### src/rtl/p_gpio_pkg.sv
`default_nettype none
// ============================================================================
// Module      : p_gpio_pkg
// Description : Register offsets, handshake FSM states and a small decode
//               helper shared by the p_gpio block.
// Revision    : 1.0 - initial release
// ============================================================================
package p_gpio_pkg;

  // Register offsets within the 64-byte window (bus_addr[5:0])
  localparam logic [5:0] OFF_OUT        = 6'h00;
  localparam logic [5:0] OFF_DIR        = 6'h04;
  localparam logic [5:0] OFF_IN         = 6'h08;
  localparam logic [5:0] OFF_SET        = 6'h0C;
  localparam logic [5:0] OFF_CLR        = 6'h10;
  localparam logic [5:0] OFF_TGL        = 6'h14;
  localparam logic [5:0] OFF_RISE_EN    = 6'h18;
  localparam logic [5:0] OFF_FALL_EN    = 6'h1C;
  localparam logic [5:0] OFF_IRQ_STATUS = 6'h20;

  // Largest legal bus_size encoding (word access)
  localparam logic [2:0] MAX_SIZE = 3'd2;

  // Bus handshake states
  typedef enum logic [0:0] {
    ST_IDLE = 1'b0,
    ST_RESP = 1'b1
  } state_t;

  // True when the offset names one of the implemented registers
  function automatic logic is_mapped(input logic [5:0] off);
    logic hit;
    hit = 1'b0;
    case (off)
      OFF_OUT, OFF_DIR, OFF_IN, OFF_SET, OFF_CLR, OFF_TGL,
      OFF_RISE_EN, OFF_FALL_EN, OFF_IRQ_STATUS: hit = 1'b1;
      default:                                  hit = 1'b0;
    endcase
    return hit;
  endfunction

endpackage
`default_nettype wire

### src/rtl/p_sync.sv
`default_nettype none
// ============================================================================
// Module      : p_sync
// Description : Multi-flop synchronizer bringing asynchronous pin levels into
//               the clk domain. Output is the last stage of the chain.
// Revision    : 1.0 - initial release
// ============================================================================
module p_sync #(
  parameter int WIDTH  = 8,
  parameter int STAGES = 2
) (
  input  logic             clk,
  input  logic             reset,
  input  logic [WIDTH-1:0] d,
  output logic [WIDTH-1:0] q
);

  logic [STAGES-1:0][WIDTH-1:0] stage_q;

  // Shift the raw pin levels through the synchronizer chain
  always_ff @(posedge clk or negedge reset) begin
    if (!reset) begin
      stage_q <= '0;
    end else begin
      stage_q <= {stage_q[STAGES-2:0], d};
    end
  end

  assign q = stage_q[STAGES-1];

endmodule
`default_nettype wire

### src/rtl/p_gpio.sv
`default_nettype none
// ============================================================================
// Module      : p_gpio
// Description : Memory-mapped GPIO block with output/direction registers,
//               atomic set/clear/toggle, synchronized inputs and per-pin
//               rising/falling edge interrupts behind a one-cycle handshake.
// Revision    : 1.0 - initial release
// ============================================================================
module p_gpio #(
  parameter int XLEN        = 32,
  parameter int WIDTH       = 8,
  parameter int SYNC_STAGES = 2
) (
  input  logic              clk,
  input  logic              reset,
  input  logic              bus_valid,
  input  logic              bus_rw,
  input  logic [XLEN-1:0]   bus_addr,
  input  logic [XLEN-1:0]   bus_wdata,
  input  logic [XLEN/8-1:0] bus_wstrb,
  input  logic [2:0]        bus_size,
  output logic              bus_ready,
  output logic [XLEN-1:0]   bus_rdata,
  output logic              bus_denied,
  output logic              bus_corrupt,
  input  logic [WIDTH-1:0]  gpio_in,
  output logic [WIDTH-1:0]  gpio_out,
  output logic [WIDTH-1:0]  gpio_oe,
  output logic              irq
);

  import p_gpio_pkg::*;

  state_t            state_q, state_d;
  logic [WIDTH-1:0]  out_q, dir_q, rise_q, fall_q, status_q;
  logic [WIDTH-1:0]  out_d, dir_d, rise_d, fall_d, status_d;
  logic [WIDTH-1:0]  sync_val, hist_q;
  logic              armed_q;
  logic              irq_q;
  logic [XLEN-1:0]   rdata_q;
  logic              denied_q;

  logic [5:0]        offset;
  logic              accept;
  logic              deny;
  logic              do_write;
  logic [XLEN-1:0]   lane_mask;
  logic [WIDTH-1:0]  wkeep, wbits, w1c;
  logic [WIDTH-1:0]  rd_val;
  logic [WIDTH-1:0]  rise_evt, fall_evt, edge_set;
  logic              unused_bits;

  // --------------------------------------------------------------------------
  // Input synchronizer
  // --------------------------------------------------------------------------
  p_sync #(
    .WIDTH  (WIDTH),
    .STAGES (SYNC_STAGES)
  ) u_sync (
    .clk   (clk),
    .reset (reset),
    .d     (gpio_in),
    .q     (sync_val)
  );

  // Expand byte strobes to a per-bit write mask
  for (genvar g = 0; g < XLEN / 8; g++) begin : g_lane
    assign lane_mask[g*8 +: 8] = {8{bus_wstrb[g]}};
  end

  // Address bits above the window, data above WIDTH and unused lanes are
  // intentionally ignored.
  assign unused_bits = ^{bus_addr, bus_wdata, lane_mask};

  assign offset   = bus_addr[5:0];
  assign accept   = (state_q == ST_IDLE) && bus_valid;
  assign deny     = !is_mapped(offset) || (bus_addr[1:0] != 2'b00) ||
                    (bus_size > MAX_SIZE) || (bus_rw && (offset == OFF_IN));
  assign do_write = accept && bus_rw && !deny;
  assign wkeep    = lane_mask[WIDTH-1:0];
  assign wbits    = bus_wdata[WIDTH-1:0] & wkeep;

  // Edges are measured against the history flop; the first cycle after
  // reset release is masked so stale history cannot raise status.
  assign rise_evt = sync_val & ~hist_q;
  assign fall_evt = ~sync_val & hist_q;
  assign edge_set = ((rise_evt & rise_q) | (fall_evt & fall_q)) & {WIDTH{armed_q}};

  // --------------------------------------------------------------------------
  // Handshake FSM
  // --------------------------------------------------------------------------

  // State register for the request/response handshake
  always_ff @(posedge clk or negedge reset) begin
    if (!reset) begin
      state_q <= ST_IDLE;
    end else begin
      state_q <= state_d;
    end
  end

  // Next-state: a request in IDLE yields exactly one RESP cycle
  always_comb begin
    state_d = state_q;
    case (state_q)
      ST_IDLE: if (bus_valid) state_d = ST_RESP;
      ST_RESP: state_d = ST_IDLE;
      default: state_d = ST_IDLE;
    endcase
  end

  // --------------------------------------------------------------------------
  // Register file
  // --------------------------------------------------------------------------

  // Read mux; write-only command registers read back as zero
  always_comb begin
    rd_val = '0;
    case (offset)
      OFF_OUT:        rd_val = out_q;
      OFF_DIR:        rd_val = dir_q;
      OFF_IN:         rd_val = sync_val;
      OFF_RISE_EN:    rd_val = rise_q;
      OFF_FALL_EN:    rd_val = fall_q;
      OFF_IRQ_STATUS: rd_val = status_q;
      default:        rd_val = '0;
    endcase
  end

  // Next register values; edge-set is applied after W1C so it wins a tie
  always_comb begin
    out_d  = out_q;
    dir_d  = dir_q;
    rise_d = rise_q;
    fall_d = fall_q;
    w1c    = '0;
    if (do_write) begin
      case (offset)
        OFF_OUT:        out_d  = (out_q  & ~wkeep) | wbits;
        OFF_DIR:        dir_d  = (dir_q  & ~wkeep) | wbits;
        OFF_SET:        out_d  = out_q | wbits;
        OFF_CLR:        out_d  = out_q & ~wbits;
        OFF_TGL:        out_d  = out_q ^ wbits;
        OFF_RISE_EN:    rise_d = (rise_q & ~wkeep) | wbits;
        OFF_FALL_EN:    fall_d = (fall_q & ~wkeep) | wbits;
        OFF_IRQ_STATUS: w1c    = wbits;
        default:        w1c    = '0;
      endcase
    end
    status_d = (status_q & ~w1c) | edge_set;
  end

  // Control/status registers plus the registered interrupt level
  always_ff @(posedge clk or negedge reset) begin
    if (!reset) begin
      out_q    <= '0;
      dir_q    <= '0;
      rise_q   <= '0;
      fall_q   <= '0;
      status_q <= '0;
      irq_q    <= 1'b0;
    end else begin
      out_q    <= out_d;
      dir_q    <= dir_d;
      rise_q   <= rise_d;
      fall_q   <= fall_d;
      status_q <= status_d;
      irq_q    <= |(status_d & (rise_d | fall_d));
    end
  end

  // Edge history and the post-reset arming flag
  always_ff @(posedge clk or negedge reset) begin
    if (!reset) begin
      hist_q  <= '0;
      armed_q <= 1'b0;
    end else begin
      hist_q  <= sync_val;
      armed_q <= 1'b1;
    end
  end

  // Response data captured at acceptance, cleared once the response is gone
  always_ff @(posedge clk or negedge reset) begin
    if (!reset) begin
      rdata_q  <= '0;
      denied_q <= 1'b0;
    end else if (accept) begin
      rdata_q  <= (bus_rw || deny) ? {XLEN{1'b0}} : XLEN'(rd_val);
      denied_q <= deny;
    end else begin
      rdata_q  <= '0;
      denied_q <= 1'b0;
    end
  end

  assign bus_ready   = (state_q == ST_RESP);
  assign bus_rdata   = rdata_q;
  assign bus_denied  = denied_q;
  assign bus_corrupt = 1'b0;
  assign gpio_out    = out_q;
  assign gpio_oe     = dir_q;
  assign irq         = irq_q;

endmodule
`default_nettype wire

### config.mk
export PLATFORM = ihp-sg13g2
export DESIGN_NAME = p_gpio
export DESIGN_NICKNAME = d
export VERILOG_FILES = /design/src/rtl/p_gpio_pkg.sv /design/src/rtl/p_sync.sv /design/src/rtl/p_gpio.sv
export SDC_FILE = /design/constraint.sdc
export NUM_CORES = 1
export LEC_CHECK = 0
export CAP_MARGIN = 5
export CORE_UTILIZATION = 40
export DETAILED_ROUTE_END_ITERATION = 12
export DONT_BUFFER_PORTS = 1
export GPL_TIMING_DRIVEN = 0
export SLEW_MARGIN = 20
export SYNTH_ARGS = -nofsm -noshare
export SYNTH_HDL_FRONTEND = slang
export SYNTH_SLANG_ARGS = --single-unit
### constraint.sdc
create_clock -name clk -period 1.7 [get_ports clk]
set_input_delay 0.34 -clock clk [delete_from_list [all_inputs] [get_ports clk]]
set_output_delay 0.34 -clock clk [all_outputs]
set_load 0.02 [all_outputs]
* After elaboration in Yosys (flattened, before gate mapping)
Cells that the tools add are included. Widths: inputs -> output; s select.
Storage, ports and cells: bits of input ports 83, output and inout port bits 52, memories 0, memory bits (writable) 0, logic and storage cells 81, register bits after elaboration 100, bits in latches 0, memory bits (read-only) 0
Cells by class: muxes and demuxes 14, reduce and logical (&&, ||, !) cells 17, add/sub/neg operators 0, bitwise logic cells 28, equality and inequality tests 8, $lt $le $gt $ge 1, divide/modulo/power cells 0, shifts and indexed selects 0, multipliers 0
Operator list (number):
- $and 8x8->8 | 13
- $mux 8 | 8
- $or 8x8->8 | 8
- $pmux 8 s6 | 1
- $not 8->8 | 5
- $pmux 8 s4 | 1
- $eq 6x5->1 const B | 4
- $eq 6x4->1 const B | 2
- $reduce_or 9->1 | 1
- $reduce_or 8->1 | 1
- $xor 8x8->8 | 1
- $eq 6x3->1 const B | 1
- $eq 6x6->1 const B | 1
- $logic_not 6->1 | 1
- $logic_and 1x1->1 | 4
- $logic_or 1x1->1 | 4
- $reduce_and 2->1 | 2
- $reduce_bool 4->1 | 1
- $gt 3x2->1 const B | 1
- $mux 1 | 3
- $logic_not 1->1 | 2
- $pmux 1 s2 | 1
- $reduce_bool 2->1 | 1
- $not 1->1 | 1

* Logic depth before layout (Yosys ltp)
Gate-level depths: netlist of the first run.
depth after elaboration 15, mapped depth 9, depth with buffers taken out 7

* Cells and area by module
From an unflattened synthesis of the first run, not the netlist that was laid out.
Second synthesis, totals: cell total of the unflattened synthesis 415, area total of the unflattened synthesis 6935.3 µm²
Modules (own cells, without submodules):
- p_gpio | cells each 391, instances 1, area each 6093.4 µm²
- p_sync | cells each 24, instances 1, area each 841.9 µm²

* Least setup slack after synthesis of the first run
No wires, ideal clock.
kind in2reg, from input bus_addr[5], to register irq_q, in the netlist irq, required time 1.567 ns, arrival time 1.220 ns, stages on the path 8, setup slack 0.347 ns, path through nor3_2 -> and3_1 -> buf_8 -> and3_2 -> buf_8 -> a22oi_1 -> a22oi_1 -> nand4_1
On the way: longest elaborated chain between the ends 15, elaborated cells on any way between the ends 30, classes of those cells 8 x eq/ne; 7 x mux; 5 x bitwise; 10 x reduce/logical
RTL lines:
- from (decl) | line p_gpio.sv:18 | input logic [XLEN-1:0] bus_addr,
- $eq 6x4->1 (tied with other cells) | line p_gpio_pkg.sv:34, p_gpio.sv:78
- $reduce_or 9->1 | line p_gpio_pkg.sv:34 | case (off)
- $mux 1 | line p_gpio_pkg.sv:34
- $logic_not 1->1 | line p_gpio.sv:77 | assign deny = !is_mapped(offset) || (bus_addr[1:0] != 2'b00) ||
- $logic_or 1x1->1 (2 in series) | line p_gpio.sv:77
- $logic_or 1x1->1 | line p_gpio.sv:78 | (bus_size > MAX_SIZE) || (bus_rw && (offset == OFF_IN));
- $logic_not 1->1 | line p_gpio.sv:79 | assign do_write = accept && bus_rw && !deny;
- $logic_and 1x1->1 | line p_gpio.sv:79
- $mux 8 | line p_gpio.sv:137 | if (do_write) begin
- $not 8->8 | line p_gpio.sv:150 | status_d = (status_q & ~w1c) | edge_set;
- $and 8x8->8 | line p_gpio.sv:150
- $or 8x8->8 | line p_gpio.sv:150
- $and 8x8->8 * | line p_gpio.sv:168 | irq_q <= |(status_d & (rise_d | fall_d));
- $reduce_or 8->1 * | line p_gpio.sv:168
- to (signal assigned) | line p_gpio.sv:168
- to (decl) | line p_gpio.sv:39 | logic irq_q;
Mark *: on every way between the ends. The rest lies on a longest branch, timed or not. A chain may end at the register's enable or synchronous reset.

* Worst setup path after layout of the first run
from register state_q, in the netlist bus_ready, to register irq_q, in the netlist irq
On the way: longest elaborated chain between the ends 10, elaborated cells on any way between the ends 13, classes of those cells 3 x mux; 6 x bitwise; 4 x reduce/logical
RTL lines:
- from (decl) | line p_gpio.sv:34 | state_t state_q, state_d;
- from (signal assigned) | line p_gpio.sv:98 | state_q <= state_d;
- $not 1->1 *
- $logic_and 1x1->1 * | line p_gpio.sv:76 | assign accept = (state_q == ST_IDLE) && bus_valid;
- $logic_and 1x1->1 * (2 in series) | line p_gpio.sv:79
- $mux 8 | line p_gpio.sv:137
- $not 8->8 | line p_gpio.sv:150
- $and 8x8->8 | line p_gpio.sv:150
- $or 8x8->8 | line p_gpio.sv:150
- $and 8x8->8 * | line p_gpio.sv:168
- $reduce_or 8->1 * | line p_gpio.sv:168
Marked as above.

==> results.json, run 1 <==
{
  "reg2reg_slack_ps": 80,
  "place_congestion": 0.529,
  "antenna_cells": 0,
  "grt_pass1_vias": 3174,
  "relSlewSlack": 0.799,
  "fin_nets": 573,
  "critPathSlowestCell": "dfrbpq_1",
  "rsz0062_at_grt": "false",
  "final_common_cell": "dfrbpq_1",
  "grt_pass1_wl_mm": 23.5,
  "drt-total-wl_mm": 15.6,
  "yosysSeqAreaShare": 0.526,
  "finalMaxSlewViolations": 0,
  "drive_above_1_share": 0.0793,
  "tns_ps": 0,
  "syn_area_per_cell_um2": 16.9,
  "cts_buffers": 17,
  "ys_types": 33,
  "path_max_fanout": 8,
  "place_ws_ps": -418,
  "reg2reg_depth": 10,
  "leakagePower_uw": 0.609,
  "cp.arrival_ps": 1810,
  "setup_viol": 0,
  "ant_nets": 0,
  "overflow": 0,
  "layout_common_cells": "dfrbpq_1, o21ai_1, buf_1",
  "pin_count": 135,
  "worstReg2RegEnd": "irq",
  "synth_seq_cells": 76,
  "path_class": "flop to flop",
  "status": "complete, but fails checks",
  "peakVddDrop_mv": 4.50,
  "tap_cells": 0,
  "period_share": 0.956,
  "die_w_um": 168,
  "port_buffers": 0,
  "grt_usage": 0.0761,
  "ys_warn_count": 1,
  "htree_num_levels": 4,
  "cts.sinks": 76,
  "finClkSkew_ps": 3.86,
  "syn_area_um2": 7070,
  "slowest_delay_ps": 230,
  "required_ps": 1880,
  "min_path_type": "input port to async pin",
  "firstDrtPassIters": 4,
  "cp-end-kind": "flop",
  "wl_per_cell_um": 31.7,
  "fp.dieH_um": 168,
  "die_area_um2": 28200,
  "critPathLaunchType": "flop",
  "antenna_found_initial": 0,
  "drc": 0,
  "clockBufferDepth": 2,
  "fmax_mhz": 615,
  "postPlaceCellArea_um2": 7360,
  "first_iter_violations": 261,
  "worst_slack_ps": 75.1,
  "drv_fanout": 1,
  "violations": "fanout limit",
  "worstMarginPinSlew_ps": 504,
  "clkLatencyLatePin_ps": 330,
  "synthCells": 419,
  "r2r_start": "bus_ready",
  "viasPerCell": 6.60,
  "design_area_um2": 7960,
  "grt_max_degree": 77,
  "initial_core_util": 0.415,
  "vias": 3246,
  "hold_violations": 0,
  "hpwl_mm": 11.4,
  "cts_root_buffer": "buf_4",
  "cp_cell_sequence": "nand2b_2 > inv_2 > nand4_1 > buf_2 > buf_2 > buf_1 > o21ai_1 > a22oi_1 > a22oi_1 > nand4_1",
  "areaGrowthSynthToFinish_pct": 12.5,
  "fillers": 994,
  "period_needed_ps": 1620,
  "power_density_nw_per_um2": 472,
  "clk_pin_slew_worst_paths_ps": 30,
  "rows": 34,
  "max_cap_viol_count": 0,
  "core_area_um2": 17000,
  "cts_tree": "done"
}
stage by stage:
stage | power [uW] | hold slack [ps] | utilization | std cells
floorplan | 2540 | 184 | - | 443
global placement | 2570 | 185 | 0.426 | 443
detailed placement | 2580 | 184 | 0.432 | 459
CTS | 3770 | 13.7 | 0.457 | 480
global route | 3880 | 71.6 | 0.467 | 492
finish | 3760 | 106 | 0.467 | 492
state kept, by name (all words and copies together), names as in the netlist, 8 cells and up:
register,cells
status_q,8
bus_rdata,8
hist_q,8
u_sync.q,8
rise_q,8
gpio_oe,8
gpio_out,8
u_sync.stage_q,8
fall_q,8
worst max path at each step:
stage / start / cells past startpoint / slack, ps / to
after detailed placement: bus_addr[5] / 11 / -420 / fall_q[4]
after global routing: bus_ready / 10 / 10 / irq
final: bus_ready / 10 / 80 / irq
after global placement: bus_addr[3] / 7 / 30 / irq
after CTS: bus_addr[5] / 11 / 6 / fall_q[4]
after floorplan: bus_addr[5] / 8 / 350 / irq
cell families after synthesis:
group                  share of synthesized area
flip-flops                                 0.526
buffers and inverters                     0.0695
AO/OA/AOI/OAI                              0.142
AND/OR/NAND/NOR                            0.186
other                                    0.00205
XOR/XNOR                                 0.00205
multiplexers                              0.0718
area by class of cell:
class | count | area [um2] | share of cell area
Sequential cell | 76 | 3720 | 0.468
Multi-Input combinational cell | 280 | 2860 | 0.359
Buffer | 49 | 426 | 0.0536
Clock buffer | 17 | 392 | 0.0492
Timing Repair Buffer | 28 | 279 | 0.0351
Tie cell | 26 | 189 | 0.0237
Inverter | 12 | 67.1 | 0.00844
Clock inverter | 4 | 21.8 | 0.00274
synth_stat cells:
master,instances,area [um2]
buf_2,7,63.5
or4_1,1,14.5
or2_1,1,9.07
mux2_1,28,508
buf_1,38,276
xnor2_1,1,14.5
and3_1,2,25.4
nor3_2,1,16.3
and4_1,1,14.5
inv_2,1,7.26
a21oi_1,26,236
buf_8,3,70.8
or3_1,1,12.7
nor3_1,9,81.6
and2_1,10,90.7
nand3_1,4,36.3
nor2_1,19,138
tielo,1,7.26
a22oi_1,20,217
nor2b_1,12,109
and3_2,2,25.4
nor2b_2,1,12.7
nand2b_1,4,36.3
inv_1,11,59.9
nand3b_1,17,216
nand4_1,11,120
tiehi,1,7.26
buf_4,1,14.5
nor4_1,1,10.9
nor2_2,1,10.9
dfrbpq_1,76,3720
nand2_1,46,334
o21ai_1,61,553
worst max-delay path: cells and delay by family, from the launching register on:
kind | cells | cell delay [ps]
buffers and inverters | 4 | 460
DFF | 1 | 230
and+or+nand+nor | 3 | 410
AOI/OAI and AO/OA | 3 | 380
per-layer routing:
metal	vias up	GRT usage	wire, um
Metal1	1631	-	-
Metal5	-	0	31
Metal4	3	0.00162	549
Metal2	1519	0.194	8140
Metal3	93	0.117	6870
where the power goes:
group	internal, uW	total [uW]	switching, uW
Clock	715	1180	466
Combinational	72.2	175	103
Sequential	2380	2400	20.2
repair_timing:
item / CTS / global route
setup buffers: 0 / 4
hold buffers: 0 / 8
hold endpoints to repair: 0 / 8
gates resized for setup: 2 / 3
pin swaps: 0 / 1
endpoints found under the setup margin: 5 / 6
Note: power is estimated with default switching activity, not from simulation.
==> run 2, diff against run 1 <==
--- a/constraint.sdc
+++ b/constraint.sdc
@@ -3,2 +3,2 @@
 set_output_delay 0.34 -clock clk [all_outputs]
-set_load 0.02 [all_outputs]
+set_load 0.05 [all_outputs]
==> results.json, run 2 (same netlist as run 1, synthesis figures left out) <==
{
  "period_share": 0.962,
  "die_area_um2": 28200,
  "grt_pass1_wl_mm": 23.5,
  "status": "complete, but fails checks",
  "worstMarginPinSlew_ps": 527,
  "max_cap_viol_count": 0,
  "die_w_um": 168,
  "first_iter_violations": 279,
  "cp.arrival_ps": 1820,
  "path_max_fanout": 8,
  "antenna_found_initial": 0,
  "tns_ps": 0,
  "firstDrtPassIters": 4,
  "fmax_mhz": 611,
  "grt_pass1_vias": 3173,
  "viasPerCell": 6.58,
  "min_path_type": "input port to flop",
  "cts_tree": "done",
  "wl_per_cell_um": 31.8,
  "initial_core_util": 0.415,
  "period_needed_ps": 1640,
  "overflow": 0,
  "cts.sinks": 76,
  "postPlaceCellArea_um2": 7360,
  "path_class": "flop to flop",
  "rsz0062_at_grt": "false",
  "cts_buffers": 17,
  "violations": "fanout limit",
  "relSlewSlack": 0.790,
  "hold_violations": 0,
  "cp-end-kind": "flop",
  "fin_hold_ws_ps": 103,
  "clockBufferDepth": 2,
  "final_common_cell": "dfrbpq_1",
  "leakagePower_uw": 0.609,
  "pin_count": 135,
  "areaGrowthSynthToFinish_pct": 12.5,
  "place_congestion": 0.529,
  "setup_viol": 0,
  "antenna_cells": 0,
  "ant_nets": 0,
  "hpwl_mm": 11.4,
  "layout_common_cells": "dfrbpq_1, o21ai_1, buf_1",
  "core_area_um2": 17000,
  "drive_above_1_share": 0.0813,
  "critPathLaunchType": "flop",
  "drv_fanout": 1,
  "peakVddDrop_mv": 4.52,
  "fin_nets": 573,
  "cts_root_buffer": "buf_4",
  "finalMaxSlewViolations": 0,
  "finClkSkew_ps": 3.79,
  "fillers": 993,
  "htree_num_levels": 4,
  "vias": 3239,
  "design_area_um2": 7960,
  "fp.dieH_um": 168,
  "required_ps": 1890,
  "drt-total-wl_mm": 15.6,
  "grt_usage": 0.0760,
  "clkLatencyLatePin_ps": 330,
  "clk_pin_slew_worst_paths_ps": 30,
  "grt_max_degree": 77,
  "rows": 34,
  "tap_cells": 0,
  "power_density_nw_per_um2": 478,
  "drc": 0,
  "port_buffers": 0
}
-- run 2: cell types whose count changed in the layout (fill, tap and decap cells not counted) --
cell / delta
dfrbpq_1: -1
dfrbpq_2: +1
-- run 2: final cells by class --
type | instances | area (um2) | share of cell area
repair buffers | 28 | 279 | 0.0351
clock inverters | 4 | 21.8 | 0.00274
plain buffers | 49 | 426 | 0.0536
multi-input cells | 280 | 2860 | 0.359
inverters | 12 | 67.1 | 0.00843
clock buffers | 17 | 392 | 0.0492
tie cells | 26 | 189 | 0.0237
flip-flops and latches | 76 | 3720 | 0.468
-- run 2: repair_timing --
item / CTS / global route
setup endpoints to repair: 6 / 6
hold buffers: 0 / 8
gates resized for setup: 3 / 3
setup buffers: 0 / 4
endpoints found under the hold margin: 0 / 8
pin swaps: 0 / 1
-- run 2: final timing paths --
| kind | startpoint | to | slack, ps | cells past startpoint |
|---|---|---|---|---|
| worst max-delay path | bus_ready | irq | 60 | 10 |
| worst min-delay path | bus_wdata[6] | fall_q[6] | 100 | 2 |
| worst max register to register | bus_ready | irq | 60 | 10 |
| worst min register to register | u_sync.stage_q[0] | u_sync.q[0] | 190 | 0 |
| max in group asynchronous | reset | u_sync.stage_q[7] | 1550 | 0 |
| min in group asynchronous | reset | u_sync.stage_q[5] | 110 | 0 |
-- run 2: where the power goes --
part | internal [uW] | total [uW] | switching [uW]
Combinational | 72.2 | 207 | 135
Sequential | 2380 | 2410 | 26.8
Clock | 716 | 1190 | 471
Total | 3170 | 3800 | 632
-- run 2: per-layer routing --
layer	wire length (um)	track usage
Metal5	0	0
Metal2	8090	0.194
Metal3	6960	0.117
Metal4	567	0.00162
-- run 2: metrics by stage --
| step | worst slack (ps) | util | cells | power (uW) |
|---|---|---|---|---|
| 2_1_floorplan | 347 | - | 443 | 2580 |
| 3_3_place_gp | 28.3 | 0.426 | 443 | 2610 |
| 3_5_place_dp | -418 | 0.432 | 459 | 2620 |
| 4_1_cts | 6.28 | 0.458 | 480 | 3810 |
| 5_1_grt | 4.95 | 0.467 | 492 | 3920 |
| 6_report | 64.2 | 0.467 | 492 | 3800 |
-- run 2: worst max-delay path, cell delays in order (launching register included) --
cell,delay (ps)
dfrbpq_2,250
nand2b_2,160
inv_2,60
nand4_1,90
buf_2,140
buf_2,100
buf_1,160
o21ai_1,160
a22oi_1,110
a22oi_1,110
nand4_1,150
==> run 3, diff against run 2 <==
Settings changed: ABC_AREA from default to 1, CTS_BUF_LIST from default to sg13g2_buf_2.
==> results.json, run 3 <==
{
  "finClkSkew_ps": 16.2,
  "hold_violations": 0,
  "synth.top_cells.by_area": "dfrbpq_1, nand2_1, o21ai_1",
  "yosys.cell_count.top_type": "nand2_1",
  "hpwl_mm": 10.4,
  "viasPerCell": 6.18,
  "power_density_nw_per_um2": 430,
  "setup_viol": 0,
  "period_needed_ps": 1610,
  "synth_seq_cells": 76,
  "drive_above_1_share": 0.0933,
  "critPathLaunchType": "input port",
  "final_common_cell": "nand2_1",
  "areaGrowthSynthToFinish_pct": 11.1,
  "synth_ff_type": "dfrbpq_1",
  "drv_fanout": 1,
  "antenna_cells": 0,
  "cp.arrival_ps": 1820,
  "rows": 33,
  "fin_util": 0.457,
  "wl_per_cell_um": 29.3,
  "syn_area_per_cell_um2": 15.6,
  "tap_cells": 0,
  "relSlewSlack": 0.862,
  "ys_warn_count": 1,
  "cts_root_buffer": "buf_2",
  "antenna_found_initial": 0,
  "cp-end-kind": "flop",
  "leakagePower_uw": 0.570,
  "post-synth-top-area-cell": "dfrbpq_1",
  "ys_types": 27,
  "period_share": 0.948,
  "place_ws_ps": -798,
  "fin_nets": 574,
  "synthTopCellsByCount": "nand2_1, dfrbpq_1, o21ai_1, inv_1, buf_1",
  "drc": 0,
  "required_ps": 1910,
  "grt_pass1_vias": 2990,
  "firstDrtPassIters": 4,
  "die_w_um": 163,
  "first_iter_violations": 204,
  "clk_pin_slew_worst_paths_ps": 70,
  "cts_buffers": 17,
  "drt-total-wl_mm": 14.4,
  "initial_core_util": 0.411,
  "grt_usage": 0.0751,
  "fp.dieH_um": 163,
  "fmax_mhz": 621,
  "finalMaxSlewViolations": 0,
  "vias": 3047,
  "grt_pass1_wl_mm": 21.4,
  "overflow": 0,
  "grt_max_degree": 77,
  "port_buffers": 0,
  "metal3WireLength_mm": 6.73,
  "clockBufferDepth": 2,
  "max_cap_viol_count": 0,
  "worst_slack_ps": 88.7,
  "status": "complete, but fails checks",
  "yosysTopAreaCellShare": 0.571,
  "yosysSeqAreaShare": 0.571,
  "core_area_um2": 15900,
  "path_max_fanout": 8,
  "htree_num_levels": 4,
  "rsz0062_at_grt": "false",
  "synthCells": 417,
  "cts_tree": "done",
  "path_class": "input port to flop",
  "worstMarginPinSlew_ps": 345,
  "place_congestion": 0.499,
  "die_area_um2": 26500,
  "metal4_length_mm": 1.18,
  "clkLatencyLatePin_ps": 340,
  "min_path_type": "input port to async pin",
  "reg2reg_depth": 13,
  "ant_nets": 0,
  "cts.sinks": 76,
  "violations": "fanout limit",
  "peakVddDrop_mv": 4.00,
  "wl_metal2_mm": 6.50,
  "layout_common_cells": "nand2_1, dfrbpq_1, o21ai_1",
  "syn_area_um2": 6520,
  "pin_count": 135
}
## run 3: cell families (layout without fill, tap and decap cells)
logic type | count (synthesis) | count (layout) | synth area share
AND/OR/NAND/NOR | 157 | 157 | 0.196
AO/OA/AOI/OAI | 93 | 93 | 0.140
buffers and inverters | 89 | 141 | 0.0910
flip-flops | 76 | 76 | 0.571
other | 2 | 26 | 0.00223
## run 3: worst max-delay path, cell delays in order
cell     delay, ps
inv_1           50
buf_8           90
nand2_2         60
nor2b_2         70
buf_8           90
buf_8           90
nor2_1          50
nor3_2         190
buf_2          140
nand2_1         70
nor2_2         160
nand2_1         90
nand2_1         50
nand2_1         50
nand2_1         50
nand2_2         70
nor2_1          60
nand2_1         60
## run 3: timing repair
| action | in CTS | in global routing |
|---|---|---|
| setup buffers | 6 | 5 |
| pin swaps | 6 | 5 |
| resized for setup | 11 | 8 |
| endpoints found under the setup margin | 40 | 4 |
| hold buffers | 0 | 8 |
| hold endpoints to repair | 0 | 8 |
## run 3: cell type report
class                           instances  area (um2)
Multi-Input combinational cell        250        2210
Sequential cell                        76        3720
Tie cell                               26         189
Fill cell                             959        8620
Inverter                               52         285
Buffer                                 37         310
Clock inverter                          4        21.8
Clock buffer                           17         154
Timing Repair Buffer                   31         350
## run 3: report_power, final
group | internal, uW | total (uW) | switching (uW)
clock | 201 | 586 | 384
combinational | 48.2 | 157 | 109
sequential | 2350 | 2370 | 25.3
## run 3: final timing paths
path	start	end	slack, ps
worst max register to register	bus_ready	irq	170
worst min-delay path	reset	status_q[6]	110
worst min register to register	u_sync.stage_q[6]	u_sync.q[6]	200
max in group asynchronous	reset	status_q[1]	1530
min in group clk	bus_valid	bus_ready	130
worst max-delay path	bus_addr[2]	irq	90
## run 3: metal layers
| metal | vias to the layer above | part of all wire | GRT usage |
|---|---|---|---|
| Metal1 | 1530 | - | - |
| Metal2 | 1372 | 0.45 | 0.180 |
| Metal4 | 6 | 0.082 | 0.00659 |
| Metal3 | 139 | 0.47 | 0.121 |
| Metal5 | - | 0.0017 | 0 |
## run 3: stage by stage
| stage | hold WS [ps] | power, uW | cell area [um2] | TNS (ps) | instances |
|---|---|---|---|---|---|
| after floorplan | 184 | 2520 | 6700 | 0 | 441 |
| after global placement | 184 | 2540 | 6700 | -5310 | 441 |
| after detailed placement | 184 | 2550 | 6780 | -22330 | 453 |
| after CTS | 21.7 | 3110 | 7030 | 0 | 480 |
| after global routing | 76.3 | 3200 | 7250 | 0 | 493 |
| final | 115 | 3110 | 7250 | 0 | 493 |
